<file path="config.mk">
export PLATFORM = asap7
export DESIGN_NAME = control_unit
export DESIGN_NICKNAME = d
export VERILOG_FILES = /design/src/rtl/control_unit_pkg.sv /design/src/rtl/control_decoder.sv /design/src/rtl/control_unit.sv
export SDC_FILE = /design/constraint.sdc
export NUM_CORES = 1
export LEC_CHECK = 0
export BUFFER_PORTS_ARGS = -buffer_cell BUFx2_ASAP7_75t_R
export CORE_MARGIN = 1
export CORE_UTILIZATION = 50
export CORNER = BC
export DETAILED_ROUTE_END_ITERATION = 12
export PLACE_DENSITY = 0.79
export SLEW_MARGIN = 25
export SYNTH_ARGS = -nofsm -noshare
export SYNTH_HDL_FRONTEND = slang
export SYNTH_SLANG_ARGS = --single-unit
</file>
<file path="constraint.sdc">
# times in ps, capacitances in fF
create_clock -name clock -period 210 [get_ports clock]
set_input_delay 10.5 -clock clock [delete_from_list [all_inputs] [get_ports clock]]
set_output_delay 10.5 -clock clock [all_outputs]
set_load 5 [all_outputs]
</file>
<file path="src/rtl/control_unit_pkg.sv">
// Shared definitions for the accumulator-machine control unit: FSM state
// encoding, opcode map, ALU pass-through code and the strobe bundle that the
// decoder hands back to the top level.
package control_unit_pkg;

  // Sequencer states. FETCH is the reset state.
  typedef enum logic [2:0] {
    FETCH   = 3'd0,
    LOAD_IR = 3'd1,
    DECODE  = 3'd2,
    EXEC    = 3'd3,
    MEM     = 3'd4,
    WB      = 3'd5,
    HALT    = 3'd6
  } state_t;

  // Opcode map of the instruction register's upper nibble.
  localparam logic [3:0] OP_NOP  = 4'h0;
  localparam logic [3:0] OP_LDI  = 4'h1;
  localparam logic [3:0] OP_ADD  = 4'h2;
  localparam logic [3:0] OP_SUB  = 4'h3;
  localparam logic [3:0] OP_AND  = 4'h4;
  localparam logic [3:0] OP_OR   = 4'h5;
  localparam logic [3:0] OP_XOR  = 4'h6;
  localparam logic [3:0] OP_NOT  = 4'h7;
  localparam logic [3:0] OP_JMP  = 4'h8;
  localparam logic [3:0] OP_JZ   = 4'h9;
  localparam logic [3:0] OP_LDM  = 4'hA;
  localparam logic [3:0] OP_STM  = 4'hB;
  localparam logic [3:0] OP_SHL  = 4'hC;
  localparam logic [3:0] OP_SHR  = 4'hD;
  localparam logic [3:0] OP_RSVD = 4'hE;
  localparam logic [3:0] OP_HALT = 4'hF;

  // ALU code that forwards operand B unchanged; used to load memory data.
  localparam logic [3:0] ALU_PASS_B = 4'h1;

  // Every strobe the control unit drives, grouped so the decoder has a
  // single output and the top level can blank them all at once.
  typedef struct packed {
    logic       load_ir;
    logic       pc_inc;
    logic       pc_load;
    logic       addr_sel;
    logic       mem_read;
    logic       mem_write;
    logic [3:0] alu_op;
    logic       alu_src_imm;
    logic       load_acc;
    logic       halted;
  } strobes_t;

  // Opcodes executed by the ALU with the immediate field as operand B.
  function automatic logic is_alu_op(input logic [3:0] op);
    case (op)
      OP_LDI, OP_ADD, OP_SUB, OP_AND, OP_OR,
      OP_XOR, OP_NOT, OP_SHL, OP_SHR: is_alu_op = 1'b1;
      default:                        is_alu_op = 1'b0;
    endcase
  endfunction

  // Opcodes that do nothing and retire straight out of DECODE.
  function automatic logic is_nop(input logic [3:0] op);
    is_nop = (op == OP_NOP) || (op == OP_RSVD);
  endfunction

  // Opcodes that need a memory access cycle.
  function automatic logic is_mem_op(input logic [3:0] op);
    is_mem_op = (op == OP_LDM) || (op == OP_STM);
  endfunction

endpackage

</file>
<file path="src/rtl/control_decoder.sv">
// Combinational strobe decoder: maps the current sequencer state and the
// instruction opcode onto the datapath and memory control strobes.
module control_decoder
  import control_unit_pkg::*;
(
  input  state_t     state,
  input  logic [3:0] opcode,
  input  logic       run,
  input  logic       zero_flag,
  output strobes_t   strobes
);

  // Decode strobes for the present state; states not listed keep all strobes low.
  always_comb begin
    // NOTE: every field gets a default before the case so no path leaves a
    // strobe unassigned, which would otherwise infer a latch.
    strobes = '0;
    case (state)
      FETCH: begin
        // Address comes from the PC (addr_sel=0); a fetch is only requested
        // while the machine is allowed to run.
        strobes.mem_read = run;
      end
      LOAD_IR: begin
        strobes.load_ir = 1'b1;
        strobes.pc_inc  = 1'b1;
      end
      DECODE: begin
        // Opcode settles here; nothing is driven while the branch is taken.
      end
      EXEC: begin
        if (is_alu_op(opcode)) begin
          strobes.alu_op      = opcode;
          strobes.alu_src_imm = 1'b1;
          strobes.load_acc    = 1'b1;
        end else if (opcode == OP_JMP) begin
          strobes.pc_load = 1'b1;
        end else if (opcode == OP_JZ) begin
          strobes.pc_load = zero_flag;
        end
      end
      MEM: begin
        strobes.addr_sel  = 1'b1;
        strobes.mem_read  = (opcode == OP_LDM);
        strobes.mem_write = (opcode == OP_STM);
      end
      WB: begin
        // Memory data passes through the ALU into the accumulator.
        strobes.alu_op   = ALU_PASS_B;
        strobes.load_acc = 1'b1;
      end
      HALT: begin
        strobes.halted = 1'b1;
      end
      default: begin
      end
    endcase
  end

endmodule

</file>
<file path="src/rtl/control_unit.sv">
// Multi-cycle sequencer for a small accumulator machine. Steps each
// instruction through FETCH / LOAD_IR / DECODE / EXEC / MEM / WB, parks in
// HALT, and counts retired instructions modulo 256. Strobes are decoded from
// the state register and opcode by control_decoder.
module control_unit
  import control_unit_pkg::*;
(
  input  logic       clock,
  input  logic       reset,
  input  logic       run,
  input  logic [3:0] opcode,
  input  logic       zero_flag,
  input  logic       mem_ready,
  output logic       load_ir,
  output logic       pc_inc,
  output logic       pc_load,
  output logic       addr_sel,
  output logic       mem_read,
  output logic       mem_write,
  output logic [3:0] alu_op,
  output logic       alu_src_imm,
  output logic       load_acc,
  output logic       halted,
  output logic [7:0] retired
);

  state_t   state;
  strobes_t strobes;
  strobes_t strobes_gated;

  control_decoder u_decoder (
    .state     (state),
    .opcode    (opcode),
    .run       (run),
    .zero_flag (zero_flag),
    .strobes   (strobes)
  );

  // Sequencer state and retired-instruction counter.
  always_ff @(posedge clock or posedge reset) begin
    if (reset) begin
      state   <= FETCH;
      retired <= '0;
    end else begin
      // NOTE: state registers use non-blocking assignments so every flop
      // samples pre-edge values regardless of statement order.
      case (state)
        FETCH: begin
          if (run && mem_ready) state <= LOAD_IR;
        end
        LOAD_IR: begin
          state <= DECODE;
        end
        DECODE: begin
          if (is_nop(opcode)) begin
            state   <= FETCH;
            retired <= retired + 8'd1;
          end else if (opcode == OP_HALT) begin
            state <= HALT;
          end else if (is_mem_op(opcode)) begin
            state <= MEM;
          end else begin
            state <= EXEC;
          end
        end
        EXEC: begin
          state   <= FETCH;
          retired <= retired + 8'd1;
        end
        MEM: begin
          // Hold the access until memory acknowledges; a load still needs
          // its write-back cycle, a store is finished here.
          if (mem_ready) begin
            if (opcode == OP_LDM) begin
              state <= WB;
            end else begin
              state   <= FETCH;
              retired <= retired + 8'd1;
            end
          end
        end
        WB: begin
          state   <= FETCH;
          retired <= retired + 8'd1;
        end
        HALT: begin
          state <= HALT;
        end
        default: begin
          state <= FETCH;
        end
      endcase
    end
  end

  // NOTE: the state register alone would leave FETCH's mem_read=run visible
  // while reset is held, so strobes are blanked combinationally by reset;
  // this also drops an in-flight mem_write the instant reset rises.
  assign strobes_gated = reset ? '0 : strobes;

  // Strobe outputs.
  assign load_ir     = strobes_gated.load_ir;
  assign pc_inc      = strobes_gated.pc_inc;
  assign pc_load     = strobes_gated.pc_load;
  assign addr_sel    = strobes_gated.addr_sel;
  assign mem_read    = strobes_gated.mem_read;
  assign mem_write   = strobes_gated.mem_write;
  assign alu_op      = strobes_gated.alu_op;
  assign alu_src_imm = strobes_gated.alu_src_imm;
  assign load_acc    = strobes_gated.load_acc;
  assign halted      = strobes_gated.halted;

  // Strobe combinations that would corrupt memory or the datapath.
  a_mem_excl: assert property (@(posedge clock) disable iff (reset)
    !(mem_read && mem_write));
  a_ir_excl: assert property (@(posedge clock) disable iff (reset)
    !(load_ir && (load_acc || pc_load)));

endmodule

</file>
==> results of run 1 <==
[cells in the mapped netlist (2+ instances only)]
cell and count:
XNOR2x1 5, INVx1 15, AO32x1 2, OA21x2 2
BUFx2 3, OR4x1 3, AND2x2 7, AND4x1 2
BUFx6f 2, DFFASRHQNx1 11, OR3x1 6, AND3x1 9
NOR2x1 3, AO21x1 6, OAI21x1 2
[what timing repair did]
action                                  CTS  global route
endpoints found under the hold margin    12             0
hold buffers                              2             0
endpoints found under the setup margin    0             3
setup buffers                             0             2
[path summary, 6_finish.rpt]
path | depth (start not counted) | slack, ps | from | endpoint
worst max-delay path | 6 | 8 | state[1]$_DFFE_PP0P_ | load_acc
worst max register to register | 6 | 12 | state[1]$_DFFE_PP0P_ | retired[6]$_DFFE_PP0P_
max in group asynchronous | 3 | 184 | reset | state[1]$_DFFE_PP0P_
worst min-delay path | 3 | 7 | mem_ready | state[0]$_DFFE_PP0P_
min in group asynchronous | 3 | 10 | reset | retired[7]$_DFFE_PP0P_
worst min register to register | 2 | 42 | retired[7]$_DFFE_PP0P_ | retired[7]$_DFFE_PP0P_
[cell families after synthesis]
| family | count (synthesis) |
|---|---|
| AND/OR/NAND/NOR | 35 |
| buffers and inverters | 22 |
| AO/OA/AOI/OAI | 16 |
| flip-flops | 11 |
| XOR/XNOR | 6 |
| other | 1 |
[flip-flops by register name, summed over array words and instances, names as in the netlist]
| register | cells |
|---|---|
| retired | 8 |
| state | 3 |
[routing by layer]
layer | part of all wire [%] | vias up | track usage (%) | wire length (um)
M7 | 0 | - | 0 | 0
M6 | 0 | 0 | 0 | 0
M5 | 9.5 | 0 | 4.098 | 21
M4 | 14 | 21 | 3.622 | 31
M3 | 44 | 82 | 12.44 | 97
M2 | 32 | 484 | 13.66 | 70
M1 | - | 378 | - | -
[stage by stage]
step / power (W) / worst slack (ps) / instance area (um2) / hold slack [ps] / cells
final: 0.0005337 / 7.803 / 15.50 / 7.428 / 171
after global routing: 0.0005526 / 0.2273 / 15.50 / 6.005 / 171
after floorplan: 0.0004158 / 21.15 / 11.94 / 11.00 / 101
after global placement: 0.0004697 / 17.13 / 14.89 / 27.75 / 163
after detailed placement: 0.0004732 / 13.97 / 14.89 / 27.47 / 163
after CTS: 0.0005248 / 1.042 / 15.32 / 6.274 / 169
[area by class of cell]
type	count	area (um2)
Multi-Input combinational cell	57	5.978
Clock buffer	4	0.2916
Timing Repair Buffer	38	2.872
Tie cell	11	0.4811
Tap cell	34	0.9914
Sequential cell	11	4.170
Inverter	16	0.7144
Fill cell	139	6.313
[tightest hold or removal path, delay by kind of cell]
family | cells | cell delay [ps]
buf+inv | 2 | 24
compound gates | 1 | 14
[power by group through the flow]
stage          clock network [W]  registers, W  logic (W)
6_report               0.0000506      0.000158   0.000325
5_1_grt                0.0000550      0.000160   0.000337
4_1_cts                0.0000516      0.000162   0.000311
3_5_place_dp                   0      0.000165   0.000309
3_3_place_gp                   0      0.000163   0.000306
2_1_floorplan                  0      0.000148   0.000268
==> reports/metrics.cfg, run 1 <==
[logic_synthesis]
synth_xor_area_share_pct = 8.999
synth_area_leader_cell = DFFASRHQNx1
synth-seq-area-share_pct = 36.25
yosys-top-cells-area = DFFASRHQNx1 36%, XNOR2x1 7.6%, AND3x1 6.8%, INVx1 5.7%, AND2x2 5.3%
async_flop_share_pct = 100.0
synth_adder_area_share_pct = 0
synth_warnings = 1
syn-cell-area_um2 = 11.50
syn_area_per_cell_um2 = 0.1264
synth.distinct_cells = 28
netlist_instances = 91
synth-simple-area-share_pct = 28.14
netlist.area_leader.share_pct = 36.25
synth_comb_area_leader = simple AND/OR/NAND/NOR gates
synth_compound_area_share_pct = 14.83
ys_seq_elements = 11
synthFlopType = DFFASRHQNx1

[power]
pwr-share-seq_pct = 29.5
vdd_drop_max_uv = 11460
p_switching_w = 0.0002360
power_density_nw_per_um2 = 34440
combPwrFrac_pct = 61.0
clkPwrFrac_pct = 9.5
p_int_w = 0.0002976
leakage_nw = 8.439
switching_share_pct = 44.23

[critical_path]
cp_top_family = flip-flops
cp.arrival_ps = 192
cp-end-kind = output pin
startpoint_type = flip-flop
path_buf_inv = 3
slowest_delay_ps = 56
crit_type = flip-flop to output pin
crit_fanout = 6
cp_cell_sequence = INVx2 -> BUFx3 -> AND3x1 -> AND2x2 -> AO21x1 -> BUFx2
required_ps = 200
crit_slowest_cell = DFFASRHQNx1

[floorplanning]
die_height_um = 6.796
core_area_um2 = 21.81
ios = 30
die-width_um = 6.796
initial_core_util_pct = 52.74
rows = 17
die-area_um2 = 46.19

[sta]
slew_headroom_pct = 77.72
min_period_ps = 202.2
finalCritPeriodShare_pct = 96.28
worstMarginPinSlew_ps = 71.31
skew_ps = 2.159
setup_violations = 0
hold_viol = 0
rsz0062_at_grt = no
slew_viol_final = 0
fmax_mhz = 4946
fin_setup_tns_ps = 0

[routing]
ant_nets = 0
routedWlPerCell_um = 1.292
vias_per_cell = 5.643
vias = 965
drc = 0
routed_wl_um = 221
first_pass_iters = 3
drtIter0Drc = 34

[clock_tree]
cts.sinks = 11
cts_resized = 0
cts_tree = done
cts_made_buffers = 3
cts.reportedPaths.clkPinSlew_ps = 15
cts_htree_levels = 1
clock_latency_ps = 30
cts_buffer_depth = 2
clock-root-buffer = BUFx2

[layout]
layout_commonest_cell = BUFx2
utilization_pct = 71.06
mostFrequentLayoutCells = 35 x BUFx2, 15 x INVx1, 11 x DFFASRHQNx1, 11 x TIEHIx1, 9 x AND3x1
drive_above_1_share_pct = 41.61
nets = 147
diodes = 0
syn2layout_area_growth_pct = 34.72

[global_route]
grt_usage_pct = 6.801
grt_overflow_total = 0
grt_pass1_vias = 956
grt_pass1_wl_um = 385
grt_max_degree = 13

[hold_path]
hold_class = primary input to flip-flop

[run_status]
status = complete, no violations

[placed_design]
place.gp.congestion = 0.4877
hpwl_um = 184.1
io_buffers = 29

[job]
maxCapViolations = 0

(Power assumes the default switching activity.)
==> run 2, diff against run 1 <==
--- a/config.mk
+++ b/config.mk
@@ -5,12 +5,13 @@
 export SDC_FILE = /design/constraint.sdc
 export NUM_CORES = 1
 export LEC_CHECK = 0
+export ABC_AREA = 1
 export BUFFER_PORTS_ARGS = -buffer_cell BUFx2_ASAP7_75t_R
 export CORE_MARGIN = 1
 export CORE_UTILIZATION = 50
 export CORNER = BC
 export DETAILED_ROUTE_END_ITERATION = 12
-export PLACE_DENSITY = 0.79
+export PLACE_DENSITY = 0.75
 export SLEW_MARGIN = 25
 export SYNTH_ARGS = -nofsm -noshare
 export SYNTH_HDL_FRONTEND = slang
==> constraint.sdc (replaced) <==
# times in ps, capacitances in fF
create_clock -name clock -period 260 [get_ports clock]
set_input_delay 13 -clock clock [delete_from_list [all_inputs] [get_ports clock]]
set_output_delay 13 -clock clock [all_outputs]
set_load 5 [all_outputs]
==> run 2 against run 1 <==
Utilization decreased by 8.1 points. Synthesized cell count increased by 54%. Critical path depth down 1. Clock power shrank 14%. Setup slack better by 26 ps. Critical endpoint is now mem_read.
==> reports/metrics.cfg, run 2 <==
[logic_synthesis]
synth-simple-area-share_pct = 40.37  ; +12 points
synth_compound_area_share_pct = 16.99  ; +2.2 points
netlist_instances = 140  ; +54%
synth_warnings = 1  ; unchanged
synth.distinct_cells = 29  ; +3.6%
synth_area_leader_cell = DFFASRHQNx1
synth-seq-area-share_pct = 24.05  ; -12 points
synth_comb_area_leader = simple AND/OR/NAND/NOR gates
synthFlopType = DFFASRHQNx1
async_flop_share_pct = 100.0  ; unchanged
synth_common_cells = 22 x NOR2x1, 17 x NAND2x1, 17 x OAI21x1
yosys-top-cells-area = DFFASRHQNx1 24%, OAI21x1 11%, NOR2x1 11%, NAND2x1 8.6%, XOR2x2 5.6%
synth_adder_area_share_pct = 0  ; unchanged
synth_xor_area_share_pct = 7.401  ; -1.6 points
syn_area_per_cell_um2 = 0.1238  ; -2.0%
netlist.area_leader.share_pct = 24.05  ; -12 points
ys_seq_elements = 11  ; unchanged
syn-cell-area_um2 = 17.34  ; +51%
synth.most_common_cell = NOR2x1

[sta]
skew_ps = 1.629  ; -0.5296 ps
rsz0062_at_grt = no
setup_violations = 0  ; unchanged
fin_setup_tns_ps = 0  ; unchanged
fmax_mhz = 4417
worstMarginPinSlew_ps = 85.42  ; +14.11 ps
finalCritPeriodShare_pct = 87.07
min_period_ps = 226.4
slew_headroom_pct = 73.31  ; -4.4 points
hold_viol = 0  ; unchanged
slew_viol_final = 0  ; unchanged

[power]
leakage_nw = 11.45  ; +36%
vdd_drop_max_uv = 12760  ; +11%
power.total_w = 0.0004729  ; -11%
power_density_nw_per_um2 = 22710  ; -34%

[clock_tree]
cts.reportedPaths.clkPinSlew_ps = 17  ; +2 ps
cts_tree = done
cts.sinks = 11  ; unchanged
clock-root-buffer = BUFx2
cts_buffer_depth = 2  ; unchanged
cts_htree_levels = 1  ; unchanged
cts_made_buffers = 3  ; unchanged
clock_latency_ps = 30  ; about the same
post-cts-setup-buffers = 0  ; unchanged

[global_route]
grt_overflow_total = 0  ; unchanged
grt_pass1_wl_um = 540  ; +40%
grt_max_degree = 15  ; +2
grt_pass1_vias = 1248  ; +31%
grt_usage_pct = 7.057  ; +0.26 points

[job]
maxCapViolations = 0  ; unchanged

[layout]
layout_commonest_cell = BUFx2
reg.largest.list = retired: 8 flops, state: 3 flops
diodes = 0  ; unchanged
final_cell_area_um2 = 20.82  ; +34%
fillers = 195  ; +40%
largest_register_ffs = 8  ; unchanged
syn2layout_area_growth_pct = 20.10
regMostFlops = retired
drive_above_1_share_pct = 38.55  ; -3.1 points
mostFrequentLayoutCells = 34 x BUFx2, 22 x NOR2x1, 17 x NAND2x1, 17 x OAI21x1, 14 x INVx1
nets = 189  ; +29%

[critical_path]
cp_cell_sequence = NAND3x1 -> NOR2x2 -> AO21x1 -> AND2x2 -> BUFx2
crit_type = flip-flop to output pin
crit_fanout = 8  ; +2
crit_slowest_cell = DFFASRHQNx1
cp-end-kind = output pin
cp.arrival_ps = 213  ; +22 ps
startpoint_type = flip-flop
rrSetupSlack_ps = 67  ; +55 ps
slowest_delay_ps = 71  ; +15 ps
required_ps = 247  ; +47 ps
cp_top_family = simple AND/OR/NAND/NOR gates
path_buf_inv = 1  ; -2

[routing]
first_pass_iters = 2  ; -1
drc = 0  ; unchanged
routedWlPerCell_um = 1.407  ; +8.9%
drtIter0Drc = 14  ; -59%
vias_per_cell = 5.643  ; about the same
ant_nets = 0  ; unchanged
vias = 1247  ; +29%
routed_wl_um = 311  ; +41%

[floorplanning]
die-width_um = 7.888  ; +16%
initial_core_util_pct = 52.43  ; -0.31 points
core_area_um2 = 33.07  ; +52%
die_height_um = 7.888  ; +16%
die-area_um2 = 62.22  ; +35%
rows = 21  ; +4
ios = 30  ; unchanged

[placed_design]
place_area_um2 = 20.46  ; +37%
io_buffers = 29  ; unchanged
place.gp.congestion = 0.4793  ; -1.7%
hpwl_um = 258  ; +40%

[run_status]
status = complete, no violations

[hold_path]
hold_class = primary input to async pin

## run 2: cell count changes in the layout (fill, tap and decap cells not counted), sizes merged, moves of 6 or more
cell,before,now
AND3,9,2
BUF,42,34
INV,16,23
NAND2,1,20
NOR2,3,25
OAI21,2,17
OR3,7,1
XOR2,0,6
## run 2: cell type report
class | instances | area, um2 | share of cell area (%)
well taps | 42 | 1.225 | 5.882
flip-flops and latches | 11 | 4.170 | 20.03
multi-input cells | 100 | 11.23 | 53.92
inverters | 23 | 1.239 | 5.952
tie cells | 11 | 0.4811 | 2.311
repair buffers | 30 | 2.187 | 10.50
clock buffers | 4 | 0.2916 | 1.401
## run 2: where the power goes
part	switching, W	leakage (nW)	internal, W
Clock	0.0000230	0.174	0.0000204
Combinational	0.000194	10.1	0.000118
Sequential	0.0000395	1.18	0.0000777
Total	0.000256	11.5	0.000216
## run 2: cell families (layout without fill, tap and decap cells)
family | Yosys count | in the layout
buffers and inverters | 28 | 57
flip-flops | 11 | 11
AND/OR/NAND/NOR | 66 | 66
other | 1 | 11
XOR/XNOR | 8 | 8
AO/OA/AOI/OAI | 26 | 26
## run 2: stage by stage
step / setup WS [ps] / instances / util (%) / hold slack, ps
final: 33.62 / 221 / 62.96 / 7.178
after global routing: 25.35 / 221 / 62.96 / 6.369
after CTS: 32.29 / 221 / 62.96 / 6.600
after detailed placement: 67.78 / 216 / 61.86 / 27.91
after global placement: 71.32 / 216 / 61.86 / 28.03
after floorplan: 90.48 / 150 / - / 10.51
## run 2: repair_timing
action	CTS	global route
endpoints found under the hold margin	11	0
hold buffers	1	0
resized for setup	0	0
## run 2: per-layer routing
metal	track usage (%)	routed length [um]
M7	0	0
M6	0	0
M5	3.674	19
M4	2.708	25
M3	13.35	151
M2	15.10	115
## run 2: final timing paths
kind	start	to	depth (start not counted)
min in group clock	run	state[2]$_DFFE_PP0P_	4
min reg2reg	retired[7]$_DFFE_PP0P_	retired[7]$_DFFE_PP0P_	3
min	reset	retired[5]$_DFFE_PP0P_	3
max reg2reg	state[2]$_DFFE_PP0P_	retired[5]$_DFFE_PP0P_	5
max	state[1]$_DFFE_PP0P_	mem_read	5
max in group asynchronous	reset	retired[4]$_DFFE_PP0P_	3
## run 2: worst min-delay path, stage by stage
cell and delay [ps]:
BUFx2 10, BUFx2 16, INVx2 20
==> run 3, diff against run 2 <==
--- a/config.mk
+++ b/config.mk
@@ -5,13 +5,12 @@
 export SDC_FILE = /design/constraint.sdc
 export NUM_CORES = 1
 export LEC_CHECK = 0
-export ABC_AREA = 1
 export BUFFER_PORTS_ARGS = -buffer_cell BUFx2_ASAP7_75t_R
 export CORE_MARGIN = 1
 export CORE_UTILIZATION = 50
 export CORNER = BC
 export DETAILED_ROUTE_END_ITERATION = 12
-export PLACE_DENSITY = 0.75
+export PLACE_DENSITY = 0.79
 export SLEW_MARGIN = 25
 export SYNTH_ARGS = -nofsm -noshare
 export SYNTH_HDL_FRONTEND = slang
==> run 3 against run 2 <==
Final cell count down 26%. Clock power down 3%. Sequential share of layout area increased by 8.0 points. Largest cell class unchanged.
==> reports/metrics.cfg, run 3 (synthesis results as in run 1) <==
[critical_path]
crit_type = flip-flop to flip-flop
cp-end-kind = flip-flop
crit_fanout = 9  ; +1
cp.arrival_ps = 231  ; +18 ps
r2r_end = retired[6]$_DFFE_PP0P_
required_ps = 277  ; +30 ps
r2r_cells = 6  ; +1
r2r_start = state[2]$_DFFE_PP0P_
rrSetupSlack_ps = 46  ; -21 ps
startpoint_type = flip-flop

[global_route]
grt_pass1_vias = 881  ; -29%
use_m2_pct = 14.08  ; -1.0 points
m4_usage_pct = 2.669  ; -0.039 points
top_usage_layer = M2
use_m3_pct = 11.64  ; -1.7 points
grt_max_degree = 13  ; -2
grt_overflow_total = 0  ; unchanged
grt_usage_pct = 6.548  ; -0.51 points
grt_pass1_wl_um = 368  ; -32%

[clock_tree]
clock-root-buffer = BUFx2
post-cts-setup-buffers = 0  ; unchanged
cts_htree_levels = 1  ; unchanged
cts_buffer_depth = 2  ; unchanged
cts_tree = done
cts_resized = 0  ; unchanged
cts.sinks = 11  ; unchanged
clock_latency_ps = 30  ; about the same
cts_made_buffers = 3  ; unchanged
cts.reportedPaths.clkPinSlew_ps = 15  ; about the same
holdBufCountCts = 1  ; unchanged

[sta]
fmax_mhz = 4663  ; +5.6%
setup_violations = 0  ; unchanged
hold_viol = 0  ; unchanged
finalCritPeriodShare_pct = 82.47  ; -4.6 points
worstMarginPinSlew_ps = 69.79  ; -15.63 ps
fin_setup_tns_ps = 0  ; unchanged
whs_ps = 8.793  ; +1.614 ps
rsz0062_at_grt = no
slew_viol_final = 0  ; unchanged
min_period_ps = 214.4  ; -11.94 ps
slew_headroom_pct = 78.19  ; +4.9 points
skew_ps = 1.646  ; +0.01740 ps

[power]
pwr-share-seq_pct = 34.1  ; +9.3 points
power.total_w = 0.0004063  ; -14%
p_int_w = 0.0002200  ; +1.7%
clkPwrFrac_pct = 10.4  ; +1.2 points
switching_share_pct = 45.84  ; -8.4 points
combPwrFrac_pct = 55.5  ; -10 points
vdd_drop_max_uv = 8569  ; -33%
p_switching_w = 0.0001862  ; -27%
leakage_nw = 7.751  ; -32%
power_density_nw_per_um2 = 27290  ; +20%

[hold_path]
hold_path_depth = 3
hold_end = state[0]$_DFFE_PP0P_
min_from = mem_ready
hold_class = primary input to flip-flop

[floorplanning]
rows = 17  ; -19%
initial_core_util_pct = 52.74  ; +0.31 points
die-area_um2 = 46.19  ; -26%
die_height_um = 6.796  ; -14%
core_area_um2 = 21.81  ; -34%
die-width_um = 6.796  ; -14%
ios = 30  ; unchanged

[routing]
routedWlPerCell_um = 1.341  ; -4.7%
drc = 0  ; unchanged
vias = 957  ; -23%
first_pass_iters = 2  ; unchanged
routed_wl_um = 220  ; -29%
vias_per_cell = 5.835  ; +3.4%
drtIter0Drc = 22  ; +8
ant_nets = 0  ; unchanged

[layout]
diodes = 0  ; unchanged
layout_commonest_cell = BUFx2
syn2layout_area_growth_pct = 29.40
drive_above_1_share_pct = 38.46  ; -0.086 points
mostFrequentLayoutCells = 35 x BUFx2, 15 x INVx1, 11 x DFFASRHQNx1, 11 x TIEHIx1, 9 x AND3x1
regMostFlops = retired
reg.largest.list = retired: 8 flops, state: 3 flops
largest_register_ffs = 8  ; unchanged
nets = 140  ; -26%
utilization_pct = 68.25  ; +5.3 points

[placed_design]
io_buffers = 29  ; unchanged
place.gp.congestion = 0.5096  ; +6.3%
hpwl_um = 182.3  ; -29%

[run_status]
status = complete, no violations

[job]
maxCapViolations = 0  ; unchanged

[run 3: cell types whose count changed in the layout (fill, tap and decap cells not counted), sizes merged, moves of 4 or more]
cell	change
AND3	+7
AOI21	-5
INV	-7
NAND2	-19
NAND3	-4
NOR2	-22
OAI21	-15
OR3	+6
XNOR2	+4
XOR2	-6
[run 3: worst max path at each step]
| stage | end | cells past startpoint | start |
|---|---|---|---|
| 6_report | retired[6]$_DFFE_PP0P_ | 6 | state[2]$_DFFE_PP0P_ |
| 5_1_grt | retired[6]$_DFFE_PP0P_ | 6 | state[2]$_DFFE_PP0P_ |
| 4_1_cts | retired[6]$_DFFE_PP0P_ | 6 | state[2]$_DFFE_PP0P_ |
| 3_5_place_dp | retired[6]$_DFFE_PP0P_ | 6 | state[2]$_DFFE_PP0P_ |
| 3_3_place_gp | retired[6]$_DFFE_PP0P_ | 6 | state[2]$_DFFE_PP0P_ |
| 2_1_floorplan | retired[6]$_DFFE_PP0P_ | 8 | state[1]$_DFFE_PP0P_ |
[run 3: layer usage]
metal,wire [um],vias to the layer above,part of all wire [%]
M7,0,-,0
M6,0,0,0
M5,19,0,8.6
M4,27,22,12
M3,100,76,45
M2,73,496,33
M1,-,363,-
[run 3: worst max-delay path, cell delays in order, from the launching register on]
cell         delay, ps
DFFASRHQNx1         66
INVx1               17
OA211x2             33
AOI21x1              9
OR3x1               30
OR2x4               30
XNOR2x1             15
[run 3: area by class of cell]
type	instances	area, um2
fillers	137	6.926
clock buffers	4	0.2916
repair buffers	31	2.260
multi-input cells	57	5.978
tie cells	11	0.4811
inverters	16	0.7144
flip-flops and latches	11	4.170
well taps	34	0.9914
[run 3: stage by stage]
| stage | instances | setup slack [ps] | cell area [um2] |
|---|---|---|---|
| after CTS | 163 | 46.42 | 14.81 |
| after global placement | 158 | 52.92 | 14.45 |
| after detailed placement | 158 | 48.35 | 14.45 |
| after floorplan | 101 | 71.15 | 11.94 |
| after global routing | 164 | 39.97 | 14.89 |
| final | 164 | 45.57 | 14.89 |
[run 3: power groups by stage]
stage	registers (W)	clock network, W	logic [W]
6_report	0.000139	0.0000421	0.000226
5_1_grt	0.000141	0.0000445	0.000234
4_1_cts	0.000138	0.0000423	0.000226
3_5_place_dp	0.000140	0	0.000225
3_3_place_gp	0.000139	0	0.000223
2_1_floorplan	0.000119	0	0.000217
